<file path="config.mk">
export PLATFORM = ihp-sg13g2
export DESIGN_NAME = display_banco_7seg_flat
export DESIGN_NICKNAME = d
export VERILOG_FILES = /design/src/rtl/display_banco_7seg_if.sv /design/src/rtl/display_banco_7seg.sv /design/src/flat_wrapper.sv
export SDC_FILE = /design/constraint.sdc
export NUM_CORES = 1
export LEC_CHECK = 0
export BUFFER_PORTS_ARGS = -buffer_cell sg13g2_buf_1
export CORE_ASPECT_RATIO = 1.2
export CORE_MARGIN = 30
export CORE_UTILIZATION = 58
export CTS_CLUSTER_SIZE = 8
export DETAILED_ROUTE_END_ITERATION = 6
export GPL_ROUTABILITY_DRIVEN = 0
export PLACE_DENSITY = 0.82
export REMOVE_ABC_BUFFERS = 1
export SLEW_MARGIN = 0
export SYNTH_ARGS = -nofsm -noshare
export SYNTH_HDL_FRONTEND = slang
export SYNTH_SLANG_ARGS = --single-unit
</file>
<file path="constraint.sdc">
create_clock -name clk -period 1.5 [get_ports clk]
set_clock_uncertainty 0.2 [all_clocks]
set_input_delay 0.225 -clock clk [delete_from_list [all_inputs] [get_ports clk]]
set_output_delay 0.225 -clock clk [all_outputs]
set_load 0.01 [all_outputs]
</file>
<file path="src/rtl/display_banco_7seg_if.sv">
// display_banco_7seg_if
//   Groups the register-bank read/write signals consumed by the display
//   driver together with the multiplexed display outputs it produces.
//   Signals:
//     addrRa, datOutRa  - bank read port A address (3b) / data (4b)
//     addrRb, datOutRb  - bank read port B address (3b) / data (4b)
//     RegWrite          - bank write enable (shown on decimal points)
//     sseg              - segments {g,f,e,d,c,b,a}, active-low
//     dp                - decimal point, active-low
//     an                - digit anodes, active-low one-hot
//     digit             - index of the digit currently driven
//   Modports:
//     master - bank side / observer: drives bank signals, reads display
//     slave  - display driver: reads bank signals, drives display
interface display_banco_7seg_if;
    logic [2:0] addrRa;
    logic [3:0] datOutRa;
    logic [2:0] addrRb;
    logic [3:0] datOutRb;
    logic       RegWrite;
    logic [6:0] sseg;
    logic       dp;
    logic [3:0] an;
    logic [1:0] digit;

    modport master (
        output addrRa, datOutRa, addrRb, datOutRb, RegWrite,
        input  sseg, dp, an, digit
    );

    modport slave (
        input  addrRa, datOutRa, addrRb, datOutRb, RegWrite,
        output sseg, dp, an, digit
    );
endinterface

</file>
<file path="src/rtl/display_banco_7seg.sv">
// display_banco_7seg
//   Multiplexed 4-digit seven-segment driver for the 8x4 register bank.
//   Each frame (4*REFRESH_DIV cycles) shows, in hex:
//     digit0 = datOutRb, digit1 = addrRb, digit2 = datOutRa, digit3 = addrRa
//   Bank inputs are snapshotted once per frame so digits never tear.
//   Ports:
//     clk  - system clock, rising edge
//     rst  - synchronous active-high reset (blanks the display)
//     bus  - display_banco_7seg_if.slave (bank inputs, display outputs)
//   Parameter:
//     REFRESH_DIV - cycles each digit stays lit (>= 1)
module display_banco_7seg #(
    parameter int REFRESH_DIV = 50000
) (
    input  logic                 clk,
    input  logic                 rst,
    display_banco_7seg_if.slave  bus
);

    localparam int              CW      = (REFRESH_DIV > 1) ? $clog2(REFRESH_DIV) : 1;
    localparam logic [CW-1:0]   CNT_MAX = CW'(REFRESH_DIV - 1);

    typedef enum logic [1:0] {
        SLOT0 = 2'd0,
        SLOT1 = 2'd1,
        SLOT2 = 2'd2,
        SLOT3 = 2'd3
    } slot_e;

    logic [CW-1:0] cnt_q, cnt_d;
    slot_e         slot_q, slot_d;

    logic [2:0]    ra_q, ra_d;
    logic [3:0]    da_q, da_d;
    logic [2:0]    rb_q, rb_d;
    logic [3:0]    db_q, db_d;
    logic          rw_q, rw_d;

    logic [3:0]    an_q, an_d;
    logic [6:0]    sseg_q, sseg_d;
    logic          dp_q, dp_d;
    logic [1:0]    digit_q, digit_d;

    logic          wrap;
    logic          capture;
    logic [3:0]    nibble;

    function automatic logic [6:0] hex7(input logic [3:0] v);
        logic [6:0] s;
        s = 7'h7F;
        case (v)
            4'h0: s = 7'h40;
            4'h1: s = 7'h79;
            4'h2: s = 7'h24;
            4'h3: s = 7'h30;
            4'h4: s = 7'h19;
            4'h5: s = 7'h12;
            4'h6: s = 7'h02;
            4'h7: s = 7'h78;
            4'h8: s = 7'h00;
            4'h9: s = 7'h10;
            4'hA: s = 7'h08;
            4'hB: s = 7'h03;
            4'hC: s = 7'h46;
            4'hD: s = 7'h21;
            4'hE: s = 7'h06;
            4'hF: s = 7'h0E;
            default: s = 7'h7F;
        endcase
        return s;
    endfunction

    always_comb begin
        wrap    = (cnt_q == CNT_MAX);
        cnt_d   = wrap ? '0 : cnt_q + CW'(1);
        slot_d  = slot_q;
        if (wrap) begin
            case (slot_q)
                SLOT0:   slot_d = SLOT1;
                SLOT1:   slot_d = SLOT2;
                SLOT2:   slot_d = SLOT3;
                SLOT3:   slot_d = SLOT0;
                default: slot_d = SLOT0;
            endcase
        end

        // Snapshot at end of frame; the new frame's slot0 already sees it.
        capture = wrap && (slot_q == SLOT3);
        ra_d = capture ? bus.addrRa   : ra_q;
        da_d = capture ? bus.datOutRa : da_q;
        rb_d = capture ? bus.addrRb   : rb_q;
        db_d = capture ? bus.datOutRb : db_q;
        rw_d = capture ? bus.RegWrite : rw_q;

        nibble = '0;
        an_d   = '1;
        dp_d   = 1'b1;
        case (slot_q)
            SLOT0: begin an_d = 4'b1110; nibble = db_q;         end
            SLOT1: begin an_d = 4'b1101; nibble = {1'b0, rb_q}; dp_d = ~rw_q; end
            SLOT2: begin an_d = 4'b1011; nibble = da_q;         end
            SLOT3: begin an_d = 4'b0111; nibble = {1'b0, ra_q}; dp_d = ~rw_q; end
            default: begin an_d = '1; nibble = '0; end
        endcase
        sseg_d  = hex7(nibble);
        digit_d = slot_q;
    end

    always_ff @(posedge clk) begin
        if (rst) begin
            cnt_q   <= '0;
            slot_q  <= SLOT0;
            ra_q    <= '0;
            da_q    <= '0;
            rb_q    <= '0;
            db_q    <= '0;
            rw_q    <= 1'b0;
            an_q    <= '1;
            sseg_q  <= '1;
            dp_q    <= 1'b1;
            digit_q <= '0;
        end else begin
            cnt_q   <= cnt_d;
            slot_q  <= slot_d;
            ra_q    <= ra_d;
            da_q    <= da_d;
            rb_q    <= rb_d;
            db_q    <= db_d;
            rw_q    <= rw_d;
            an_q    <= an_d;
            sseg_q  <= sseg_d;
            dp_q    <= dp_d;
            digit_q <= digit_d;
        end
    end

    assign bus.an    = an_q;
    assign bus.sseg  = sseg_q;
    assign bus.dp    = dp_q;
    assign bus.digit = digit_q;

endmodule

</file>
<file path="src/flat_wrapper.sv">
// flat-port wrapper written by rule: the top's interface ports become plain ports
module display_banco_7seg_flat 
#(
    parameter int REFRESH_DIV = 50000
)
  (clk, rst, bus_addrRa, bus_datOutRa, bus_addrRb, bus_datOutRb, bus_RegWrite, bus_sseg, bus_dp, bus_an, bus_digit);
  display_banco_7seg_if bus_i ();
  input  logic clk;
  input  logic rst;
  input wire logic [$bits(bus_i.addrRa)-1:0] bus_addrRa;
  input wire logic [$bits(bus_i.datOutRa)-1:0] bus_datOutRa;
  input wire logic [$bits(bus_i.addrRb)-1:0] bus_addrRb;
  input wire logic [$bits(bus_i.datOutRb)-1:0] bus_datOutRb;
  input wire logic [$bits(bus_i.RegWrite)-1:0] bus_RegWrite;
  output wire logic [$bits(bus_i.sseg)-1:0] bus_sseg;
  output wire logic [$bits(bus_i.dp)-1:0] bus_dp;
  output wire logic [$bits(bus_i.an)-1:0] bus_an;
  output wire logic [$bits(bus_i.digit)-1:0] bus_digit;
  assign bus_i.addrRa = bus_addrRa;
  assign bus_i.datOutRa = bus_datOutRa;
  assign bus_i.addrRb = bus_addrRb;
  assign bus_i.datOutRb = bus_datOutRb;
  assign bus_i.RegWrite = bus_RegWrite;
  assign bus_sseg = bus_i.sseg;
  assign bus_dp = bus_i.dp;
  assign bus_an = bus_i.an;
  assign bus_digit = bus_i.digit;
  display_banco_7seg #(.REFRESH_DIV(REFRESH_DIV)) u_core (.clk(clk), .rst(rst), .bus(bus_i));
endmodule
</file>
==> run metrics, run 1 <==
pin count of the biggest net entering global routing=9; Reg2Reg Depth=7; Pwr Density=421 mW/mm2; DRC marker count from the first detailed-route iteration=between 80 and 90; layout cell share with drive strength beyond 1=under 10%; Mapped Cells=about 240; Layout area overhead=22.3%; reg2reg setup slack=0.09 ns; antenna-violating nets left=0; post-synthesis cell area=around 0.0044 mm2; MaxCap Viol Count=0; clock sinks=47; Initial Util=between 50 and 60%; I/O pin cnt=31; Final min period=approximately 1.4 ns; Die Width=roughly 140 um; # Taps=0; clk buf depth=2; Worst slew margin=between 90 and 100%; type of element capturing the critical path=flip-flop; RSZ-0062 raised after global routing=false; row cnt=25; R2R Path End=u_core.ra_q[0]$_SDFFE_PP0P_; status=complete, no violations; # setup viols final=0; leading area contributor after synthesis=dfrbpq_1; CP Class=reg2reg; critical path launch point type=flip-flop; Register Area=0.00230 mm2; worst endpoint required time=around 1.4 ns; max-fanout violation count=0; Worst VDD drop=0.00514 V; worst setup path start=u_core.cnt_q[3]$_SDFF_PP0_; most instantiated library cell after synthesis=dfrbpq_1; total gr overflow=0; Worst-Skew Late Latency=roughly 0.24 ns; Stages on worst setup path=7; Synth Register Bits=between 40 and 50; clock-pin slew on the worst setup and hold paths=roughly 0.040 ns; placed wire-length estimate=approximately 5500 um; CTS buffer count=9; via count=between 1500 and 2000; Worst Tran Pin Value=slightly below 0.2 ns; # nets final=around 370; r2r startpoint=u_core.cnt_q[3]$_SDFF_PP0_; Placed Cells incl. Taps=328; DRC=0; reported leakage power=roughly 160 nW; first-pass GRT wire length=roughly 11000 um; WL/cell=20.0 um; fin. max-slew vios=0; Worst Hold Class=in2reg; vias in the first global route=1809; ranking of synthesized cells by area=dfrbpq_1 53%, nor2_1 4.6%, nand2b_1 4.1%; CTS Root Cell=buf_4; core area=0.00744 mm2; ANT cells=0; Metal3 Use GR=slightly above 6%; GR Util Metal4=0%; gr usage total=approximately 4.7%; GRT Max-Usage Layer=Metal2; CP max stage delay=0.21 ns; worst-path cell chain=nand4_1 > nor4_1 > and4_1 > buf_2 > buf_8 > nand2_1 > a21oi_1; DIE HEIGHT=155 um; antenna violations before repair=0; filler-free cell count of the finished design=approximately 350; Avg Synthesized Cell Area=18.1 um2; Detailed Routing Iterations Pass 1=4; fillers=between 300 and 400; Max Clk Rate=711 MHz; area of the multi-input gates=0.00183 mm2; Final Power=2.25 mW; Final Hold Fails=0; final WL=roughly 7100 um; Most used DFF post-synth=dfrbpq_1; post-synthesis sequential area ratio=roughly 53%; Critical Path Sink=u_core.ra_q[0]$_SDFFE_PP0P_; H-tree Lvls=3; routed vias/inst=~5.2; Crit-path slowest cell=dfrbpq_1; Setup Buffers After CTS=0; CP top delay family=simple AND/OR/NAND/NOR gates; Metal2 Use GR=between 10% and 20%; post-synthesis cell type count=33; final worst-path cycle share=93.8%; PortBufs=30; CP bufs+invs=2; CTS tree=built; arrival time worst endpoint=about 1.3 ns; Die Footprint=0.0216 mm2; crit-path max FO=8; Synth top cells by count=47 x dfrbpq_1, 28 x nor2_1, 20 x nand2_1, 20 x nand2b_1, 15 x a21oi_1; Yosys warnings=1; area share of the largest cell type after synthesis=a little over half
-- how the worst min path moves through the flow --
stage	startpoint	end	slack [ns]	cells past startpoint
finish	rst	u_core.db_q[1]$_SDFFE_PP0P_	0.03	2
floorplan	u_core.rw_q$_SDFFE_PP0P_	u_core.bus.dp$_SDFF_PP1_	0.04	1
global placement	u_core.rw_q$_SDFFE_PP0P_	u_core.bus.dp$_SDFF_PP1_	0.05	1
global route	rst	u_core.db_q[1]$_SDFFE_PP0P_	0.03	2
CTS	rst	u_core.db_q[1]$_SDFFE_PP0P_	0.04	2
detailed placement	u_core.rw_q$_SDFFE_PP0P_	u_core.bus.dp$_SDFF_PP1_	0.05	1
-- placed cells by master, fill, tap and decap left out, drive strengths merged --
cell / Yosys / final
nand2: 29 / 29
nor3: 9 / 9
nor2b: 2 / 2
nand3b: 2 / 2
and4: 5 / 5
mux4: 2 / 2
a21oi: 20 / 20
nand4: 4 / 4
o21ai: 6 / 6
or4: 1 / 1
dfrbpq: 47 / 47
nand3: 4 / 4
xor2: 9 / 9
inv: 7 / 8
nand2b: 20 / 20
xnor2: 8 / 8
or2: 2 / 2
nor4: 3 / 3
a22oi: 2 / 2
and2: 6 / 6
tiehi: 1 / 47
buf: 13 / 62
nor2: 29 / 29
a221oi: 2 / 2
a21o: 2 / 2
dlygate4sd3: 0 / 15
mux2: 7 / 7
-- worst register-to-register path, stage by stage (launching register included) --
cell and delay [ns]:
dfrbpq_1 0.21, nand4_1 0.19, nor4_1 0.14, and4_1 0.19
buf_2 0.12, buf_8 0.09, nand2_1 0.06, a21oi_1 0.07
-- kinds of logic (layout without fill, tap and decap cells) --
| group | after synthesis | in the layout | share of synthesized area, % |
|---|---|---|---|
| XOR/XNOR | 17 | 17 | 5.64 |
| buffers and inverters | 20 | 85 | 5.44 |
| other | 1 | 47 | 0.166 |
| flip-flops | 47 | 47 | 52.7 |
| multiplexers | 9 | 9 | 4.65 |
| AND/OR/NAND/NOR | 116 | 116 | 23.7 |
| AO/OA/AOI/OAI | 32 | 32 | 7.76 |
-- timing repair --
item / in CTS / in global routing
hold buffers: 15 / 0
setup endpoints to repair: 0 / 15
hold endpoints to repair: 15 / 0
gates resized for setup: 0 / 3
-- where the power goes --
group	internal (mW)	total, mW	switching, mW
Clock	0.222	0.477	0.255
Sequential	1.68	1.69	0.00371
Combinational	0.0422	0.0880	0.0458
-- metal layers --
metal / vias to the layer above / part of all wire, % / wire (um)
Metal5: - / 0 / 0
Metal4: 0 / 4.2 / 296
Metal3: 35 / 37 / 2600
Metal2: 765 / 59 / 4170
Metal1: 1037 / - / -
-- stage by stage --
stage	util [%]	hold WS, ns	instance area (um2)	TNS, ns	worst slack [ns]
after floorplan	-	0.0395	4510	-0.696	-0.0515
after CTS	71.8	0.0365	5340	0	0.0402
after global routing	71.9	0.0334	5350	0	0.00590
after detailed placement	66.6	0.0508	4960	0	0.0529
final	71.9	0.0303	5350	0	0.0926
after global placement	66.6	0.0493	4960	0	0.0854
-- sequential cells by signal, summed over array words and instances (netlist names) --
| signal | cells |
|---|---|
| u_core.cnt_q | 16 |
| u_core.bus.sseg | 7 |
| u_core.bus.an | 4 |
| u_core.da_q | 4 |
| u_core.db_q | 4 |
| u_core.ra_q | 3 |
| u_core.rb_q | 3 |
| u_core.bus.digit | 2 |
| u_core.digit_d | 2 |
| u_core.bus.dp | 1 |
| u_core.rw_q | 1 |
-- cell type report --
type	count	area share (%)
sequential	47	43.1
clock inverter	1	0.102
multi-input combinational	174	34.2
tie	47	6.38
clock buffer	9	2.44
timing repair buffer	68	13.1
inverter	7	0.713
(Power assumes the default switching activity.)
==> run 2, diff against run 1 <==
--- a/config.mk
+++ b/config.mk
@@ -8,11 +8,10 @@
 export BUFFER_PORTS_ARGS = -buffer_cell sg13g2_buf_1
 export CORE_ASPECT_RATIO = 1.2
 export CORE_MARGIN = 30
-export CORE_UTILIZATION = 58
+export CORE_UTILIZATION = 40
 export CTS_CLUSTER_SIZE = 8
 export DETAILED_ROUTE_END_ITERATION = 6
 export GPL_ROUTABILITY_DRIVEN = 0
-export PLACE_DENSITY = 0.82
 export REMOVE_ABC_BUFFERS = 1
 export SLEW_MARGIN = 0
 export SYNTH_ARGS = -nofsm -noshare
==> run 2 against run 1 <==
Compared with the run above:
- combinational power shrank 2%
- first-iteration DRC count shrank 6.9%
- total power rose by 0.30%
- global-route usage shrank 1.1 points
- hold slack better by 0.032 ns
- largest power group unchanged
- highest routed layer is now Metal5
==> run metrics, run 2 (synthesis results as in run 1) <==
status=complete, no violations; core area=0.0108 mm2; Worst slew margin=between 90% and 100%; WL/cell=slightly below 20 um; DRC=0; CP bufs+invs=1; arrival time worst endpoint=between 1 and 1.5 ns; Max Clk Rate=approximately 700 MHz; DRC marker count from the first detailed-route iteration=around 80; antenna-violating nets left=0; MaxCap Viol Count=0; RSZ-0062 raised after global routing=false; sequential power share=about three quarters; I/O pin cnt=31; Crit-path slowest cell=dfrbpq_1; Placed Cells incl. Taps=~330; pin count of the biggest net entering global routing=9; # Taps=0; CP max stage delay=0.24 ns; Pwr Density=about 430 mW/mm2; vias in the first global route=between 1500 and 2000; Pint=about 1.9 mW; reported leakage power=approximately 360 nW; Worst Slack Setup Final=~0.08 ns; area post-placement=approximately 0.0049 mm2; DP Worst Slack=approximately 0.050 ns; fin area=about 0.0053 mm2; Setup Buffers After CTS=0; Final Hold Fails=0; H-tree Lvls=3; total gr overflow=0; DIE HEIGHT=around 170 um; Detailed Routing Iterations Pass 1=4; worst endpoint required time=1.39 ns; Biggest register=u_core.cnt_q; PortBufs=30; Sw Share=approximately 14%; Stages on worst setup path=6; Worst VDD drop=0.00328 V; Reg2Reg Depth=6; via count=1784; clock sinks=47; crit-path max FO=7; CP Class=reg2reg; fillers=roughly 640; row cnt=30; combinational power share=under 10%; filler-free cell count of the finished design=between 300 and 400; placed wire-length estimate=around 5400 um; max-fanout violation count=0; CTS buffer count=9; layout cell share with drive strength beyond 1=under 10%; CTS Root Cell=buf_4; clock-pin slew on the worst setup and hold paths=roughly 0.05 ns; worst-path cell chain=nand4_1 > nor4_1 > and4_2 > buf_2 > nand2_1 > a21oi_1; # setup viols final=0; number of flip-flops under the largest register name=16; Worst Hold Class=reg2reg; clk buf depth=2; antenna violations before repair=0; WL Metal3=between 2000 and 3000 um; critical path launch point type=flip-flop; Switch Pwr=about 0.31 mW; Metal4 WL post-DR=about 170 um; setup_tns=0 ns; Initial Util=about two fifths; Worst-Skew Late Latency=~0.23 ns; final core occ=slightly below 50%; gr usage total=roughly 3.6%; max layer used=Metal5; commonest non-fill, non-tap cell in the layout=tiehi; CP top delay family=simple AND/OR/NAND/NOR gates; type of element capturing the critical path=flip-flop; # nets final=between 300 and 400; CTS tree=built; final WL=a little under 7000 um; first-pass GRT wire length=approximately 11000 um; Die Width=about 160 um; Worst Tran Pin Value=approximately 0.18 ns; fin. max-slew vios=0; power share of the clock group=between 20 and 25%; final worst-path cycle share=about 95%; Hold Path Depth=1; Die Footprint=approximately 0.027 mm2; ANT cells=0; routed vias/inst=~5; Layout area overhead=21.3%; leading cell types in the layout, fill and taps excluded=47 x tiehi, 46 x dfrbpq_1, 44 x buf_1, 28 x nor2_1; Metal2 WL=4080 um; Final min period=between 1 and 1.5 ns
[run 2: cell type report]
type / instances / area (um2) / area share (%)
clock inverter: 1 / 5.44 / 0.103
sequential: 47 / 2300 / 43.4
inverter: 7 / 38.1 / 0.718
clock buffer: 9 / 131 / 2.46
timing repair buffer: 66 / 657 / 12.4
multi-input combinational: 174 / 1830 / 34.5
tie: 47 / 341 / 6.43
[run 2: power by group through the flow]
stage | Sequential [mW] | Combinational, mW | Clock [mW]
after floorplan | 1.71 | 0.0249 | 0
after global placement | 1.71 | 0.0612 | 0
after detailed placement | 1.71 | 0.0619 | 0
after CTS | 1.68 | 0.0859 | 0.512
after global routing | 1.68 | 0.0979 | 0.549
final | 1.69 | 0.0861 | 0.485
[run 2: final timing paths]
kind | from | to | slack (ns)
worst max-delay path | u_core.cnt_q[0]$_SDFF_PP0_ | u_core.da_q[2]$_SDFFE_PP0P_ | 0.08
worst min-delay path | u_core.rw_q$_SDFFE_PP0P_ | u_core.bus.dp$_SDFF_PP1_ | 0.06
worst max register to register | u_core.cnt_q[0]$_SDFF_PP0_ | u_core.da_q[2]$_SDFFE_PP0P_ | 0.08
worst min register to register | u_core.rw_q$_SDFFE_PP0P_ | u_core.bus.dp$_SDFF_PP1_ | 0.06
[run 2: per-layer routing]
layer | vias up | global-route usage (%)
Metal1 | 1021 | -
Metal2 | 732 | 9.85
Metal3 | 29 | 5.14
Metal4 | 2 | 0.0989
Metal5 | - | 0
[run 2: what timing repair did]
| action | 4_1_cts | 5_1_grt |
|---|---|---|
| endpoints found under the hold margin | 15 | 0 |
| endpoints found under the setup margin | 0 | 13 |
| hold buffers | 15 | 0 |
| gates resized for setup | 0 | 6 |
[run 2: metrics by stage]
| stage | hold WS (ns) | power (mW) |
|---|---|---|
| after global routing | 0.0784 | 2.33 |
| after CTS | 0.0700 | 2.28 |
| final | 0.0618 | 2.26 |
| after global placement | 0.0540 | 1.77 |
| after detailed placement | 0.0573 | 1.77 |
| after floorplan | 0.0395 | 1.73 |
==> run 3, diff against run 2 <==
--- a/config.mk
+++ b/config.mk
@@ -8,10 +8,11 @@
 export BUFFER_PORTS_ARGS = -buffer_cell sg13g2_buf_1
 export CORE_ASPECT_RATIO = 1.2
 export CORE_MARGIN = 30
-export CORE_UTILIZATION = 40
+export CORE_UTILIZATION = 34
 export CTS_CLUSTER_SIZE = 8
 export DETAILED_ROUTE_END_ITERATION = 6
 export GPL_ROUTABILITY_DRIVEN = 0
+export PLACE_DENSITY = 0.49
 export REMOVE_ABC_BUFFERS = 1
 export SLEW_MARGIN = 0
 export SYNTH_ARGS = -nofsm -noshare
==> run 3 against run 2 <==
Compared with the run above:
- cell count rose by 1.7%
- fmax is 1.2% lower
- sequential power hardly changed
- flip-flop and latch count unchanged
- via count is 0.95% higher
- core utilization decreased by 6.1 points
- sequential share of layout area down 0.60 points
- total power increased by 0.35%
- hold slack got worse by 0.00065 ns
- non-clock buffer count up 6
- largest cell class unchanged
==> run metrics, run 3 (synthesis results as in run 1) <==
status=complete, no violations; Detailed Routing Iterations Pass 1=4; DIE HEIGHT=about 180 um; Biggest register=u_core.cnt_q; clock-pin slew on the worst setup and hold paths=0.05 ns; core area=~0.012 mm2; Worst Hold Class=reg2reg; Hold Path Depth=1; fin. max-slew vios=0; vias in the first global route=1946; Crit-path slowest cell=and4_2; Final Hold Fails=0; Worst Tran Pin Value=0.194 ns; routed vias/inst=about 5.0; crit-path max FO=7; CP Class=reg2reg; Worst Slack Setup Final=0.0620 ns; gr usage total=3.57%; pin count of the biggest net entering global routing=9; CP max stage delay=between 0.2 and 0.3 ns; critical path launch point type=flip-flop; arrival time worst endpoint=around 1.4 ns; layout cell share with drive strength beyond 1=9.52%; first-pass GRT wire length=around 12000 um; Die Width=about 160 um; CTS Root Cell=buf_4; type of element capturing the critical path=flip-flop; DRC marker count from the first detailed-route iteration=between 50 and 60; Initial Util=between 30% and 40%; # nets final=~380; PortBufs=30; Switch Pwr=around 0.32 mW; RSZ-0062 raised after global routing=true; DP Worst Slack=0.0409 ns; final worst-path cycle share=95.9%; placed wire-length estimate=a little under 6000 um; row cnt=32; power share of the clock group=a little over a fifth; Worst-Skew Late Latency=around 0.23 ns; number of flip-flops under the largest register name=16; final core occ=a little over two fifths; Layout area overhead=23.0%; Pint=just under 2 mW; max-fanout violation count=0; final WL=between 7000 and 8000 um; Metal4 WL post-DR=approximately 130 um; Die Footprint=~0.030 mm2; WL/cell=roughly 21 um; clock sinks=47; CTS tree=built; worst-path cell chain=nand4_1 > nor4_2 > and4_2 > buf_1 > nand2b_1 > a21oi_1; worst endpoint required time=between 1 and 1.5 ns; # Taps=0; CTS buffer count=9; MaxCap Viol Count=0; via count=between 1500 and 2000; fin area=0.00538 mm2; Final Power=approximately 2.3 mW; antenna violations before repair=0; Reg2Reg Depth=6; Metal2 WL=around 4300 um; H-tree Lvls=3; Pwr Density=around 420 mW/mm2; antenna-violating nets left=0; WL Metal3=3040 um; Sw Share=14.0%; commonest non-fill, non-tap cell in the layout=buf_1; I/O pin cnt=31; setup_tns=0 ns; reported leakage power=~460 nW; Worst slew margin=approximately 92%; total gr overflow=0; DRC=0; ANT cells=0; leading cell types in the layout, fill and taps excluded=50 x buf_1, 47 x tiehi, 46 x dfrbpq_1, 28 x nor2_1; clk buf depth=2; Worst VDD drop=around 0.005 V; Max Clk Rate=695 MHz; Final min period=1.44 ns; sequential power share=around 74%; # setup viols final=0; area post-placement=between 0.004 and 0.005 mm2; combinational power share=roughly 4%
-- run 3: repair_timing --
item	4_1_cts	5_1_grt
endpoints found under the setup margin	0	17
hold buffers	15	0
setup buffers	0	2
endpoints found under the hold margin	15	0
gates resized for setup	0	5
-- run 3: worst max-delay path: cells and delay by family (launching register included) --
kind | cells | cell delay, ns
buffers and inverters | 1 | 0.14
AOI/OAI and AO/OA | 1 | 0.06
and+or+nand+nor | 4 | 0.72
DFF | 1 | 0.21
-- run 3: routing by layer --
metal | global-route usage [%] | share of wire, %
Metal3 | 5.22 | 40
Metal5 | 0 | 0
Metal4 | 0 | 1.7
Metal2 | 9.53 | 58
-- run 3: path summary, 6_finish.rpt --
kind / start / endpoint / slack [ns]
max: u_core.cnt_q[3]$_SDFF_PP0_ / u_core.rb_q[0]$_SDFFE_PP0P_ / 0.06
min: u_core.rw_q$_SDFFE_PP0P_ / u_core.bus.dp$_SDFF_PP1_ / 0.06
max reg2reg: u_core.cnt_q[3]$_SDFF_PP0_ / u_core.rb_q[0]$_SDFFE_PP0P_ / 0.06
min reg2reg: u_core.rw_q$_SDFFE_PP0P_ / u_core.bus.dp$_SDFF_PP1_ / 0.06
-- run 3: metrics by stage --
| step | hold slack (ns) | cells |
|---|---|---|
| detailed placement | 0.0509 | 330 |
| finish | 0.0612 | 357 |
| global placement | 0.0513 | 330 |
| floorplan | 0.0395 | 275 |
| global route | 0.0732 | 357 |
| CTS | 0.0637 | 355 |
-- run 3: final cells by class --
type                       count  area (um2)
sequential                    47        2300
timing repair buffer          72         720
clock buffer                   9         131
clock inverter                 1        5.44
inverter                       7        38.1
fill                         794        7110
multi-input combinational    174        1840
tie                           47         341
-- run 3: power by group through the flow --
stage	sequential (mW)	clock [mW]	combinational, mW
floorplan	1.71	0	0.0249
global placement	1.71	0	0.0670
detailed placement	1.71	0	0.0670
CTS	1.68	0.523	0.0911
global route	1.68	0.560	0.102
finish	1.68	0.490	0.0905
